<file path="config.mk">
export PLATFORM = asap7
export DESIGN_NAME = imem_loader
export DESIGN_NICKNAME = d
export VERILOG_FILES = /design/src/rtl/imem_loader.sv
export SDC_FILE = /design/constraint.sdc
export NUM_CORES = 1
export LEC_CHECK = 0
export BUFFER_PORTS_ARGS = -buffer_cell BUFx2_ASAP7_75t_R
export CORE_MARGIN = 1
export CORE_UTILIZATION = 45
export CORNER = WC
export DETAILED_ROUTE_END_ITERATION = 8
export GPL_ROUTABILITY_DRIVEN = 0
export HOLD_SLACK_MARGIN = 6.0
export PLACE_DENSITY_LB_ADDON = 0.2
export SLEW_MARGIN = 15
export SYNTH_ARGS = -nofsm -noshare
export SYNTH_HDL_FRONTEND = slang
export SYNTH_SLANG_ARGS = --single-unit
</file>
<file path="constraint.sdc">
# times in ps, capacitances in fF
create_clock -name clock -period 460 [get_ports clock]
set_clock_uncertainty 15 [all_clocks]
set_input_delay 46 -clock clock [delete_from_list [all_inputs] [get_ports clock]]
set_output_delay 46 -clock clock [all_outputs]
set_load 0.5 [all_outputs]
</file>
<file path="src/rtl/imem_loader.sv">
// Boot-time instruction memory loader: turns a length-prefixed big-endian byte
// stream into consecutive word writes starting at address 0, holding the core until done.
module imem_loader #(
  parameter int unsigned ADDR_W    = 8,
  parameter int unsigned MAX_WORDS = 256
) (
  input  logic              clock,
  input  logic              reset,
  input  logic              start,
  input  logic              byte_valid,
  input  logic [7:0]        byte_data,
  output logic              byte_ready,
  output logic              mem_we,
  output logic [ADDR_W-1:0] mem_addr,
  output logic [31:0]       mem_wdata,
  output logic              core_hold,
  output logic              done,
  output logic              error,
  output logic [ADDR_W:0]   word_count
);

  localparam int unsigned CNT_W = ADDR_W + 1;
  localparam int unsigned CMP_W = (CNT_W > 16) ? CNT_W : 16;

  typedef enum logic [2:0] {
    S_IDLE,
    S_LEN_HI,
    S_LEN_LO,
    S_DATA,
    S_WRITE,
    S_DONE,
    S_ERR
  } state_t;

  state_t             state_q, state_d;
  logic [15:0]        len_q, len_d;
  logic [1:0]         byte_cnt_q, byte_cnt_d;
  logic [31:0]        word_q, word_d;
  logic [CNT_W-1:0]   word_count_q, word_count_d;
  logic [ADDR_W-1:0]  mem_addr_q, mem_addr_d;
  logic [31:0]        mem_wdata_q, mem_wdata_d;
  logic               byte_ready_q, byte_ready_d;
  logic               mem_we_q, mem_we_d;
  logic               core_hold_q, core_hold_d;
  logic               done_q, done_d;
  logic               error_q, error_d;
  logic               xfer_c;

  // byte_ready_q reflects the current state, so this is the handshake for this cycle
  assign xfer_c = byte_valid & byte_ready_q;

  always_comb begin
    state_d      = state_q;
    len_d        = len_q;
    byte_cnt_d   = byte_cnt_q;
    word_d       = word_q;
    word_count_d = word_count_q;
    mem_addr_d   = mem_addr_q;
    mem_wdata_d  = mem_wdata_q;

    case (state_q)
      S_IDLE: begin
        if (start) begin
          state_d      = S_LEN_HI;
          word_count_d = '0;
          byte_cnt_d   = '0;
          len_d        = '0;
        end
      end
      S_LEN_HI: begin
        if (xfer_c) begin
          len_d   = {byte_data, 8'h00};
          state_d = S_LEN_LO;
        end
      end
      S_LEN_LO: begin
        if (xfer_c) begin
          len_d      = {len_q[15:8], byte_data};
          byte_cnt_d = '0;
          if (len_d == 16'd0) begin
            state_d = S_DONE;
          end else if (32'(len_d) > 32'(MAX_WORDS)) begin
            state_d = S_ERR;
          end else begin
            state_d = S_DATA;
          end
        end
      end
      S_DATA: begin
        if (xfer_c) begin
          word_d     = {word_q[23:0], byte_data};
          byte_cnt_d = byte_cnt_q + 2'd1;
          if (byte_cnt_q == 2'd3) begin
            mem_wdata_d = word_d;
            mem_addr_d  = word_count_q[ADDR_W-1:0];
            state_d     = S_WRITE;
          end
        end
      end
      S_WRITE: begin
        word_count_d = word_count_q + CNT_W'(1);
        if (CMP_W'(word_count_d) == CMP_W'(len_q)) begin
          state_d = S_DONE;
        end else begin
          state_d = S_DATA;
        end
      end
      S_DONE, S_ERR: begin
        if (start) begin
          state_d      = S_LEN_HI;
          word_count_d = '0;
          byte_cnt_d   = '0;
          len_d        = '0;
        end
      end
      default: state_d = S_IDLE;
    endcase

    // Moore outputs registered from the next state so they line up with the state
    byte_ready_d = (state_d == S_LEN_HI) || (state_d == S_LEN_LO) || (state_d == S_DATA);
    mem_we_d     = (state_d == S_WRITE);
    core_hold_d  = (state_d != S_DONE);
    done_d       = (state_d == S_DONE);
    error_d      = (state_d == S_ERR);
  end

  always_ff @(posedge clock) begin
    if (reset) begin
      state_q      <= S_IDLE;
      len_q        <= '0;
      byte_cnt_q   <= '0;
      word_q       <= '0;
      word_count_q <= '0;
      mem_addr_q   <= '0;
      mem_wdata_q  <= '0;
      byte_ready_q <= 1'b0;
      mem_we_q     <= 1'b0;
      core_hold_q  <= 1'b1;
      done_q       <= 1'b0;
      error_q      <= 1'b0;
    end else begin
      state_q      <= state_d;
      len_q        <= len_d;
      byte_cnt_q   <= byte_cnt_d;
      word_q       <= word_d;
      word_count_q <= word_count_d;
      mem_addr_q   <= mem_addr_d;
      mem_wdata_q  <= mem_wdata_d;
      byte_ready_q <= byte_ready_d;
      mem_we_q     <= mem_we_d;
      core_hold_q  <= core_hold_d;
      done_q       <= done_d;
      error_q      <= error_d;
    end
  end

  assign byte_ready = byte_ready_q;
  assign mem_we     = mem_we_q;
  assign mem_addr   = mem_addr_q;
  assign mem_wdata  = mem_wdata_q;
  assign core_hold  = core_hold_q;
  assign done       = done_q;
  assign error      = error_q;
  assign word_count = word_count_q;

endmodule

</file>
### After elaboration in Yosys (flattened, before gate mapping)

Cells that the tools add are included.

| operators by class | value |
|---|---|
| add/subtract/negate cells | 2 |
| $lt $le $gt $ge | 1 |
| eq/ne operators | 19 |
| muxes and demuxes | 19 |
| bitwise gates (word level) | 2 |
| reductions and logical operators | 15 |

Operators by type and width:

| cell | number |
|---|---|
| 16-bit case mux with 3 select lines | 1 |
| 16-bit two-way mux | 2 |
| 3-bit two-way mux | 8 |
| 3-bit == test (second input constant) | 6 |
| 9-bit case mux with 2 select lines | 1 |
| 9-bit by 16-bit == test with 1-bit output | 1 |
| 16-bit by 9-bit > comparator with 1-bit output (second input constant) | 1 |
| 16-bit logical NOT | 1 |
| 3-bit case mux with 5 select lines | 1 |
| 3-bit by 2-bit == test with 1-bit output (second input constant) | 4 |
| 4-bit AND reduction | 3 |
| 9-bit by 1-bit adder with 9-bit output (second input constant) | 1 |
| 9-bit two-way mux | 1 |
| 8-bit two-way mux | 1 |
| 3-bit by 1-bit == test with 1-bit output (second input constant) | 2 |
| 2-bit two-way mux | 3 |
| 2-bit inequality test (second input constant) | 3 |
| 2-bit case mux with 3 select lines | 1 |
| 3-bit nonzero test | 2 |
| 2-bit AND reduction | 2 |
| 2-bit nonzero test | 2 |
| 3-bit logical NOT | 1 |
| 3-bit inequality test (second input constant) | 1 |
| 3-bit AND reduction | 1 |
| 7 further kinds | 8 |

| storage, ports and cells | value |
|---|---|
| bits in registers | 99 |
| output and inout bits | 54 |

### Logic depth before layout (Yosys ltp)

Gate-level depths: netlist of the first run.

| logic depth | value |
|---|---|
| depth in word-level cells | 8 |
| depth in mapped cells | 9 |

### Least setup slack after synthesis of the first run

OpenSTA, ideal clock, no wires.

| timing path | value |
|---|---|
| kind | reg2reg |
| start | register word_count_q[2] (netlist: word_count[2]) |
| end | register error_q (netlist: error) |
| arrival | 465.9 ps |
| required time | 418.1 ps |
| path slack | -47.8 ps |
| cell stages (with the launch flop) | 10 |
| period minus slack after synthesis | 507.8 ps |
| cell sequence | DFFHQNx1 -> BUFx6f -> OR3x1 -> BUFx6f -> OR3x2 -> XNOR2x1 -> OR5x1 -> OAI21x1 -> OA211x2 -> BUFx6f |

| on the way | value |
|---|---|
| word-level cells in the longest chain between the ends | 5 |

RTL lines:

| item | line | text |
|---|---|---|
| start, declared | 39 | `logic [CNT_W-1:0] word_count_q, word_count_d;` |
| start signal, assigned | 146 | `word_count_q <= word_count_d;` |
| 9-bit by 1-bit adder with 9-bit output | 101 | `word_count_d = word_count_q + CNT_W'(1);` |
| 9-bit by 16-bit == test with 1-bit output | 102 | `if (CMP_W'(word_count_d) == CMP_W'(len_q)) begin` |
| 3-bit two-way mux | 102 |  |
| 3-bit case mux with 5 select lines | 61 | `case (state_q)` |
| 3-bit == test | 124 | `error_d = (state_d == S_ERR);` |
| end signal, assigned | 153 | `error_q <= error_d;` |
| end, declared | 46 | `logic error_q, error_d;` |

Every way passes these cells.
A chain may end at the register's enable or synchronous reset.

### Final worst setup path of the first run

| timing path | value |
|---|---|
| start | register word_count_q[1] (netlist: word_count[1]) |
| end | register error_q (netlist: error) |

The elaborated chain is that of the path after synthesis.

==> results of run 1 <==
==> state kept, by name, summed over array words and instances, names as in the netlist <==
register    cells
mem_wdata      32
mem_addr        8
error           1
byte_ready      1
word_count      9
byte_cnt_q      2
done            1
len_q          16
mem_we          1
state_q         3
word_q         24
core_hold       1
==> routing by layer <==
metal / track usage (%) / vias up / wire length (µm)
M4: 2.18 / 41 / 112
M5: 2.59 / 0 / 38
M3: 15.0 / 239 / 643
M1: - / 2003 / -
M7: 0 / - / 0
M2: 19.4 / 2635 / 581
M6: 0 / 0 / 0
==> power groups by stage <==
stage / combinational [W] / sequential [W] / clock, W
2_1_floorplan: 0.0000203 / 0.000211 / 0
3_3_place_gp: 0.0000264 / 0.000211 / 0
6_report: 0.0000276 / 0.000202 / 0.000105
5_1_grt: 0.0000290 / 0.000202 / 0.000113
3_5_place_dp: 0.0000265 / 0.000211 / 0
4_1_cts: 0.0000275 / 0.000202 / 0.000107
==> per-stage QoR <==
stage	area [µm²]	total power, W	setup WS, ps	TNS, ps
after floorplan	73.6	0.000231	-46.9	-70.0
after global placement	76.6	0.000237	-21.1	-52.2
after detailed placement	76.6	0.000237	-28.0	-87.8
after CTS	79.0	0.000336	-24.2	-86.5
after global routing	79.2	0.000344	-32.9	-136
final	79.2	0.000335	-20.5	-64.4
==> cells in the mapped netlist (all sizes together) (6+ instances only) <==
cell type / instances
AO21: 54
AOI21: 7
OR3: 16
XOR2: 8
DFFHQN: 99
AND5: 10
OR4: 8
NOR2: 24
AND3: 18
XNOR2: 9
AND2: 6
OAI21: 6
OR2: 16
OA21: 23
OA211: 68
INV: 88
BUF: 107
NAND2: 31
==> worst paths after layout <==
path | end | slack [ps] | cells after the start
setup / recovery | error | -21 | 7
hold / removal | mem_wdata[3] | 16 | 3
setup reg to reg | error | -21 | 7
hold reg to reg | mem_wdata[24] | 93 | 2
==> kinds of logic (layout without fill, tap and decap cells) <==
logic type	after synthesis	in the layout	share of synthesized area [%]
XOR/XNOR	17	17	3.82
AND/OR/NAND/NOR	133	133	16.6
adder cells (fa/ha/maj)	1	1	0.178
AO/OA/AOI/OAI	164	164	23.9
flip-flops	99	99	39.2
buffers and inverters	195	223	16.3
==> layout make-up <==
cell class,instances,area share [%]
timing repair buffer,119,11.9
inverter,88,4.90
tap,94,3.46
clock buffer,13,1.58
clock inverter,3,0.350
multi-input combinational,315,41.3
sequential,99,36.5
==> tightest hold or removal path, delay by kind of cell <==
family	cells	cell delay, ps
compound gates	1	49
buf+inv	2	59
==> timing repair <==
action,4_1_cts,5_1_grt
gates resized for setup,5,0
setup endpoints to repair,5,6
endpoints found under the hold margin,25,0
setup buffers,4,2
hold buffers,8,0
cloned,0,0
pin swaps,5,4
==> reports/summary.txt, run 1 <==
================================================================================
Psw                                                                  0.0000838 W
Worst setup path start                                              word_count[1]
Average wire per standard cell                                           1.88 µm
Maximum VDD drop                                                         1450 µV
Multi-input gate area in the final layout                               32.7 µm²
Combinational fraction of design power                                      8.2%
Kind of capture point of the worst setup path                           register
I/O pin cnt                                                                   66
Hold violation count in the final report                                       0
Hold Startpoint                                                     byte_data[3]
Share of the clock period used by the worst path after layout               104%
Wire length after detailed routing                                       1.38 mm
Leakage power                                                            1170 nW
Crit Reg-Reg Startpoint                                             word_count[1]
Worst-case setup margin in the final layout                             -20.5 ps
Worst path most repeated cell                                              OR3x1
Width of the die                                                         14.8 µm
Required time reported for the critical path endpoint                     520 ps
Fin cells                                                                    731
Reported max-cap violation count                                               0
Critical path peak fanout                                                      7
HPWL after detailed placement                                             977 µm
Total routing resource utilization after global routing                    7.99%
Total Die Area                                                           219 µm²
WS Path Type                                                          reg -> reg
Overall overflow remaining after global route                                  0
Cells taking the most area after synthesis                          DFFHQNx1 (39%), OA211x2 (11%), BUFx2 (10%), AO21x1 (6.4%), INVx1 (5.2%)
FF/Latch Area                                                           28.9 µm²
Total clock buffers created by CTS                                             9
Number of instances in the placed design                                     701
Site row count                                                                47
Core Area                                                                162 µm²
Number of max-slew violations in the final report                              0
Violations in the final reports                                     setup timing
Worst path bufs/invs                                                           1
Fraction of synthesized cell area taken by the top area cell type          39.2%
Clock Path Buffers                                                             2
CP max stage cell                                                       DFFHQNx1
Pin count of the biggest net entering global routing                          42
Utilization after layout                                                   49.0%
Fraction of power spent switching nets                                     25.0%
Commonest non-fill, non-tap cell in the layout                             BUFx2
Vias in the first global route                                              4652
CTS tree                                                                   built
Antenna Diode Count                                                            0
Router iterations before antenna repair                                        4
Biggest cell delay along the critical path                                100 ps
Worst-Skew Late Latency                                                    96 ps
Number of nets produced by synthesis                                         621
Element type at the critical path start                                 register
First-pass GRT wire length                                               2.23 mm
# port buffers                                                                65
Top library cells by usage in the layout, fill and taps aside       BUFx2 (104), DFFHQNx1 (99), INVx1 (87)
Synthesis warning total                                                        1
Yosys reg bits                                                                99
Effective utilization at floorplan                                         45.5%
CP arrival                                                                541 ps
Area leader, netlist                                                    DFFHQNx1
RSZ-0062 raised after global routing                                        true
Vertical die dimension                                                   14.8 µm
CTS H-tree depth                                                               3
Top Family by Delay on Critical Path                                simple AND/OR/NAND/NOR gates
Average footprint of a synthesized cell                                0.121 µm²
Cell Int Power                                                        0.000250 W
Remaining max-slew budget at the tightest pin                              55.6%
Clock transition at path regs                                              44 ps
# fillers                                                                    846
Layout overhead on the synthesized area                                    7.63%
Clock sink count                                                              99
Slew at the pin closest to its max-slew limit                             142 ps
Setup violators final                                                          6
Most used flip-flop cell after synthesis                                DFFHQNx1
Worst hold margin                                                        16.5 ps
Per-cell via count in the routed design                                     6.73
Part of the power in the clock network                                     31.5%
Number of remaining DRC errors                                                 0
Critical Path, Cell by Cell                                         OR3x2, BUFx3, OR3x1, XNOR2x1, OR3x1, OAI21x1, OA211x2
Power per standard cell area                                         4230 nW/µm²
Root buffer selected by CTS                                                BUFx4
DR vias                                                                     4918
Post-detailed-route count of antenna-violating nets                            0
Net total in the final layout                                                644
DR iter-0 viols                                                              129
Async set-reset flop share out of synthesis                                   0%
Minimum period implied by the final worst setup slack                     481 ps
Cell Area, Synth                                                        73.6 µm²
Post-synthesis instance total                                                609
Path type of the worst min-delay path                                  in -> reg
Part of the total power dissipated in sequential elements                  60.3%
Sequential element share of the synthesized area                           39.2%
Top achievable clock speed                                              2080 MHz
Fraction of layout cells with a size suffix above 1                        41.4%
Result of the run                                                   finished, violations left
Count of distinct cell types in the synthesized netlist                       31
================================================================================
Power figures use the tool's default switching activity.
==> run 2, diff against run 1 <==
SKIP_CTS_REPAIR_TIMING = 1   (was not set)
==> run 2 against run 1 <==
Compared with the run above: largest power group unchanged; sequential power about the same; critical endpoint unchanged; critical path type unchanged; total power about the same; clock power hardly changed; the run still ends with setup timing unresolved.
==> reports/summary.txt, run 2 (synthesis gave the netlist of run 1 again) <==
============================================================================
Worst slack, placed                                                 -28.0 ps   unchanged
Wire length after detailed routing                                   1.37 mm   -0.44%
Width of the die                                                     14.8 µm   unchanged
Cell Int Power                                                    0.000250 W   about the same
Combinational fraction of design power                                  8.2%   about the same
Pin count of the biggest net entering global routing                      42   unchanged
Required time reported for the critical path endpoint                 521 ps   about the same
Psw                                                              0.0000836 W   -0.23%
I/O pin cnt                                                               66   unchanged
Leakage power                                                        1170 nW   -0.65%
Utilization after layout                                               48.8%   -0.20 points
FF/Latch Area                                                       28.9 µm²   unchanged
Top achievable clock speed                                          2070 MHz   -0.46%
Top library cells by usage in the layout, fill and taps aside   BUFx2 (102), DFFHQNx1 (99), INVx1 (87)
Clock Path Buffers                                                         2   unchanged
Number of remaining DRC errors                                             0   unchanged
Post-detailed-route count of antenna-violating nets                        0   unchanged
Maximum VDD drop                                                     1450 µV   -0.18%
Clock sink count                                                          99   unchanged
Average wire per standard cell                                       1.88 µm   +0.11%
Vias in the first global route                                          4593   -1.3%
Path type of the worst min-delay path                              in -> reg
Total routing resource utilization after global routing                7.94%   -0.052 points
Antenna Diode Count                                                        0   unchanged
M3 usage in global routing                                             14.8%   -0.18 points
# fillers                                                                850   +0.47%
Kind of capture point of the worst setup path                       register
Share of the clock period used by the worst path after layout           105%   +0.48 points
Vertical die dimension                                               14.8 µm   unchanged
# port buffers                                                            65   unchanged
Reported max-cap violation count                                           0   unchanged
RSZ-0062 raised after global routing                                    true
Effective utilization at floorplan                                     45.5%   unchanged
Top Family by Delay on Critical Path                            simple AND/OR/NAND/NOR gates
Worst path bufs/invs                                                       0   -1
Minimum period implied by the final worst setup slack                 483 ps   +2.22 ps
Remaining max-slew budget at the tightest pin                          55.4%   -0.21 points
Biggest cell delay along the critical path                            104 ps   +4 ps
Result of the run                                               finished, violations left
Critical Path, Cell by Cell                                     OR3x2, XNOR2x1, OR4x1, OR5x1, OAI21x1, OA211x2
Part of the total power dissipated in sequential elements              60.3%   about the same
Clock transition at path regs                                          44 ps   about the same
WS Path Type                                                      reg -> reg
Fraction of layout cells with a size suffix above 1                    41.1%   -0.37 points
CP max stage cell                                                   DFFHQNx1
Number of max-slew violations in the final report                          0   unchanged
DR vias                                                                 4889   -0.59%
Per-cell via count in the routed design                                 6.72   about the same
Router iterations before antenna repair                                    4   unchanged
CTS tree                                                               built
Worst-Skew Late Latency                                                96 ps   about the same
Slew at the pin closest to its max-slew limit                         143 ps   +0.667 ps
M2 track demand over resource in global routing                        19.3%   -0.15 points
Final Cell Area                                                     78.9 µm²   -0.41%
Root buffer selected by CTS                                            BUFx4
Part of the power in the clock network                                 31.4%   about the same
Core Area                                                            162 µm²   unchanged
Total placed instance area                                          76.6 µm²   unchanged
Overall overflow remaining after global route                              0   unchanged
Critical path peak fanout                                                  8   +1
Commonest non-fill, non-tap cell in the layout                         BUFx2
First-pass GRT wire length                                           2.21 mm   -0.90%
Worst-case setup margin in the final layout                         -22.8 ps   -2.22 ps
CTS H-tree depth                                                           3   unchanged
GR M4 Demand/Resource                                                  2.29%   +0.11 points
Fraction of power spent switching nets                                 25.0%   -0.044 points
Worst hold margin                                                    16.7 ps   +0.254 ps
Element type at the critical path start                             register
Net total in the final layout                                            640   -0.62%
Total clock buffers created by CTS                                         9   unchanged
HPWL after detailed placement                                         977 µm   unchanged
Layout overhead on the synthesized area                                7.19%
CP arrival                                                            543 ps   +2 ps
Violations in the final reports                                 setup timing
Most heavily used metal layer in global routing                           M2
Power per standard cell area                                     4240 nW/µm²   +0.35%
Hold violation count in the final report                                   0   unchanged
Total Die Area                                                       219 µm²   unchanged
Number of flip-flops under the largest register name                      32   unchanged
DR iter-0 viols                                                          143   +11%
Setup violators final                                                      6   unchanged
Multi-input gate area in the final layout                           32.7 µm²   unchanged
Site row count                                                            47   unchanged
============================================================================
run 2: worst paths after layout:
| kind | start | to | slack [ps] | depth (start not counted) |
|---|---|---|---|---|
| worst min register to register | word_q[16] | mem_wdata[24] | 93 | 2 |
| worst min-delay path | byte_data[3] | mem_wdata[3] | 17 | 3 |
| worst max-delay path | word_count[1] | error | -23 | 6 |
| worst max register to register | word_count[1] | error | -23 | 6 |
run 2: routing by layer:
metal | vias up | routed length (µm)
M7 | - | 0
M6 | 0 | 0
M5 | 0 | 38
M4 | 43 | 101
M3 | 223 | 644
M2 | 2628 | 585
M1 | 1995 | -
run 2: power groups by stage:
stage | clock (W) | combinational (W) | sequential (W)
floorplan | 0 | 0.0000203 | 0.000211
global placement | 0 | 0.0000264 | 0.000211
detailed placement | 0 | 0.0000265 | 0.000211
CTS | 0.000107 | 0.0000266 | 0.000202
global route | 0.000113 | 0.0000290 | 0.000202
finish | 0.000105 | 0.0000276 | 0.000202
run 2: metrics by stage:
| step | power (W) | std cells | TNS, ps |
|---|---|---|---|
| after global routing | 0.000344 | 727 | -189 |
| final | 0.000334 | 727 | -82.0 |
| after CTS | 0.000336 | 717 | -130 |
| after floorplan | 0.000231 | 609 | -70.0 |
| after detailed placement | 0.000237 | 701 | -87.8 |
| after global placement | 0.000237 | 701 | -52.2 |
run 2: final cells by class:
| class | instances | area share, % |
|---|---|---|
| clock inverters | 3 | 0.351 |
| inverters | 88 | 4.92 |
| repair buffers | 115 | 11.6 |
| well taps | 94 | 3.48 |
| clock buffers | 13 | 1.59 |
| multi-input cells | 315 | 41.5 |
| flip-flops and latches | 99 | 36.6 |
run 2: worst reg2reg max path: stages, from the launching register on:
cell      delay, ps
DFFHQNx1        104
OR3x2            80
XNOR2x1          39
OR4x1            59
OR5x1            81
OAI21x1          39
OA211x2          47
==> run 3, diff against run 2 <==
CELL_PAD_IN_SITES_DETAIL_PLACEMENT = 0   (was not set)
CELL_PAD_IN_SITES_GLOBAL_PLACEMENT = 1   (was not set)
CORE_UTILIZATION = 42   (was 45)
==> run 3 against run 2 <==
Compared with the run above: the run still ends with setup timing unresolved; final cell count rose by 0.14%; maximum frequency rose by 3.9%; utilization fell by 2.5 points; final area rose by 0.13%; critical path type unchanged; highest routed layer unchanged.
==> reports/summary.txt, run 3 (synthesis gave the netlist of run 1 again) <==
============================================================================
Total power                                                       0.000339 W   +1.4%
Biggest cell delay along the critical path                             88 ps   -16 ps
Total routing resource utilization after global routing                7.49%   -0.45 points
Top library cells by usage in the layout, fill and taps aside   BUFx2 (102), DFFHQNx1 (99), INVx1 (87)
Path type of the worst min-delay path                              in -> reg
Sum of M3 wire segment lengths after detailed routing                 645 µm   +0.16%
Total clock buffers created by CTS                                         9   unchanged
Vertical die dimension                                               15.2 µm   +3.0%
HPWL after detailed placement                                        1.02 mm   +4.2%
Average wire per standard cell                                       1.93 µm   +2.6%
Number of max-slew violations in the final report                          0   unchanged
DR iter-0 viols                                                          110   -23%
Critical path peak fanout                                                  4   -4
Worst hold margin                                                    11.8 ps   -4.92 ps
Utilization after layout                                               46.3%   -2.5 points
FF/Latch Area                                                       28.9 µm²   unchanged
Clock Path Buffers                                                         2   unchanged
Per-cell via count in the routed design                                 6.81   +1.2%
M2 routed wirelength after detailed routing                           627 µm   +7.2%
Power per standard cell area                                     4290 nW/µm²   +1.3%
CP arrival                                                            526 ps   -17 ps
RSZ-0062 raised after global routing                                    true
Final Cell Area                                                     79.0 µm²   +0.13%
Remaining max-slew budget at the tightest pin                          58.2%   +2.8 points
Core Area                                                            171 µm²   +5.6%
WS Path Type                                                      reg -> reg
Top achievable clock speed                                          2150 MHz   +3.9%
Antenna Diode Count                                                        0   unchanged
Final setup TNS                                                     -7.89 ps   +74.1 ps
Setup violators final                                                      2   -4
Clock sink count                                                          99   unchanged
Total Die Area                                                       232 µm²   +6.2%
Leakage power                                                        1170 nW   -0.11%
Violations in the final reports                                 setup timing
DR vias                                                                 4956   +1.4%
Minimum period implied by the final worst setup slack                 465 ps   -18.1 ps
Number of flip-flops under the largest register name                      32   unchanged
Element type at the critical path start                             register
Post-detailed-route count of antenna-violating nets                        0   unchanged
Overall overflow remaining after global route                              0   unchanged
Result of the run                                               finished, violations left
Kind of capture point of the worst setup path                       register
Critical Path, Cell by Cell                                     BUFx3, XOR2x2, XNOR2x2, OR3x1, OR5x1, OAI21x1, OA211x2
Required time reported for the critical path endpoint                 522 ps   about the same
Number of remaining DRC errors                                             0   unchanged
# fillers                                                                929   +9.3%
Width of the die                                                     15.2 µm   +3.0%
Total placed instance area                                          76.9 µm²   +0.38%
# port buffers                                                            65   unchanged
Site row count                                                            48   +2.1%
CTS tree                                                               built
Fraction of layout cells with a size suffix above 1                    41.0%   -0.093 points
Pin count of the biggest net entering global routing                      41   -2.4%
Multi-input gate area in the final layout                           32.7 µm²   unchanged
Router iterations before antenna repair                                    4   unchanged
Vias in the first global route                                          4511   -1.8%
Layout overhead on the synthesized area                                7.33%
Net total in the final layout                                            639   -0.16%
Sum of M4 wire segment lengths after detailed routing                  98 µm   -3.0%
Share of the clock period used by the worst path after layout           101%   -3.9 points
Reported max-cap violation count                                           0   unchanged
Clock transition at path regs                                          43 ps   about the same
Worst-Skew Late Latency                                                97 ps   about the same
Root buffer selected by CTS                                            BUFx4
Commonest non-fill, non-tap cell in the layout                         BUFx2
CTS H-tree depth                                                           3   unchanged
Slew at the pin closest to its max-slew limit                         134 ps   -9.02 ps
Worst-case setup margin in the final layout                         -4.64 ps   +18.1 ps
CP max stage cell                                                   DFFHQNx1
Maximum VDD drop                                                     1220 µV   -16%
First-pass GRT wire length                                           2.22 mm   +0.36%
Wire length after detailed routing                                   1.41 mm   +2.8%
I/O pin cnt                                                               66   unchanged
Hold violation count in the final report                                   0   unchanged
Effective utilization at floorplan                                     43.1%   -2.4 points
============================================================================
==> run 3: path summary, 6_finish.rpt <==
path,slack [ps],cells past startpoint,start,end
setup / recovery,-5,7,word_count[0],error
hold / removal,12,3,reset,byte_cnt_q[1]
setup reg to reg,-5,7,word_count[0],error
hold reg to reg,93,2,word_q[18],mem_wdata[26]
==> run 3: stage by stage <==
step,setup slack (ps),cells
2_1_floorplan,-46.9,609
3_3_place_gp,0.317,706
3_5_place_dp,-3.53,706
4_1_cts,-9.81,722
5_1_grt,-18.8,728
6_report,-4.64,728
==> run 3: critical path: cells and delay by family, from the launching register on <==
| kind | cells | cell delay [ps] |
|---|---|---|
| AND/OR/NAND/NOR | 2 | 122 |
| XOR/XNOR | 2 | 103 |
| flip-flops | 1 | 88 |
| AO/OA/AOI/OAI | 2 | 77 |
| buffers and inverters | 1 | 39 |
==> run 3: final cells by class <==
type,count,share of cell area (%)
Tap cell,96,3.54
Timing Repair Buffer,114,11.5
Sequential cell,99,36.6
Clock buffer,13,1.70
Multi-Input combinational cell,315,41.5
Inverter,88,4.91
Clock inverter,3,0.332
==> run 3: routing by layer <==
metal | share of wire [%] | GRT usage [%] | up-vias
M4 | 7.0 | 2.03 | 42
M7 | 0 | 0 | -
M2 | 45 | 18.6 | 2696
M1 | - | - | 1991
M6 | 0 | 0 | 0
M3 | 46 | 13.7 | 227
M5 | 2.6 | 2.47 | 0
==> run 3: power by group <==
| group | total, W | switching [W] | internal [W] |
|---|---|---|---|
| clock | 0.000109 | 0.0000662 | 0.0000425 |
| sequential | 0.000202 | 0.000000784 | 0.000201 |
| combinational | 0.0000287 | 0.0000167 | 0.0000111 |
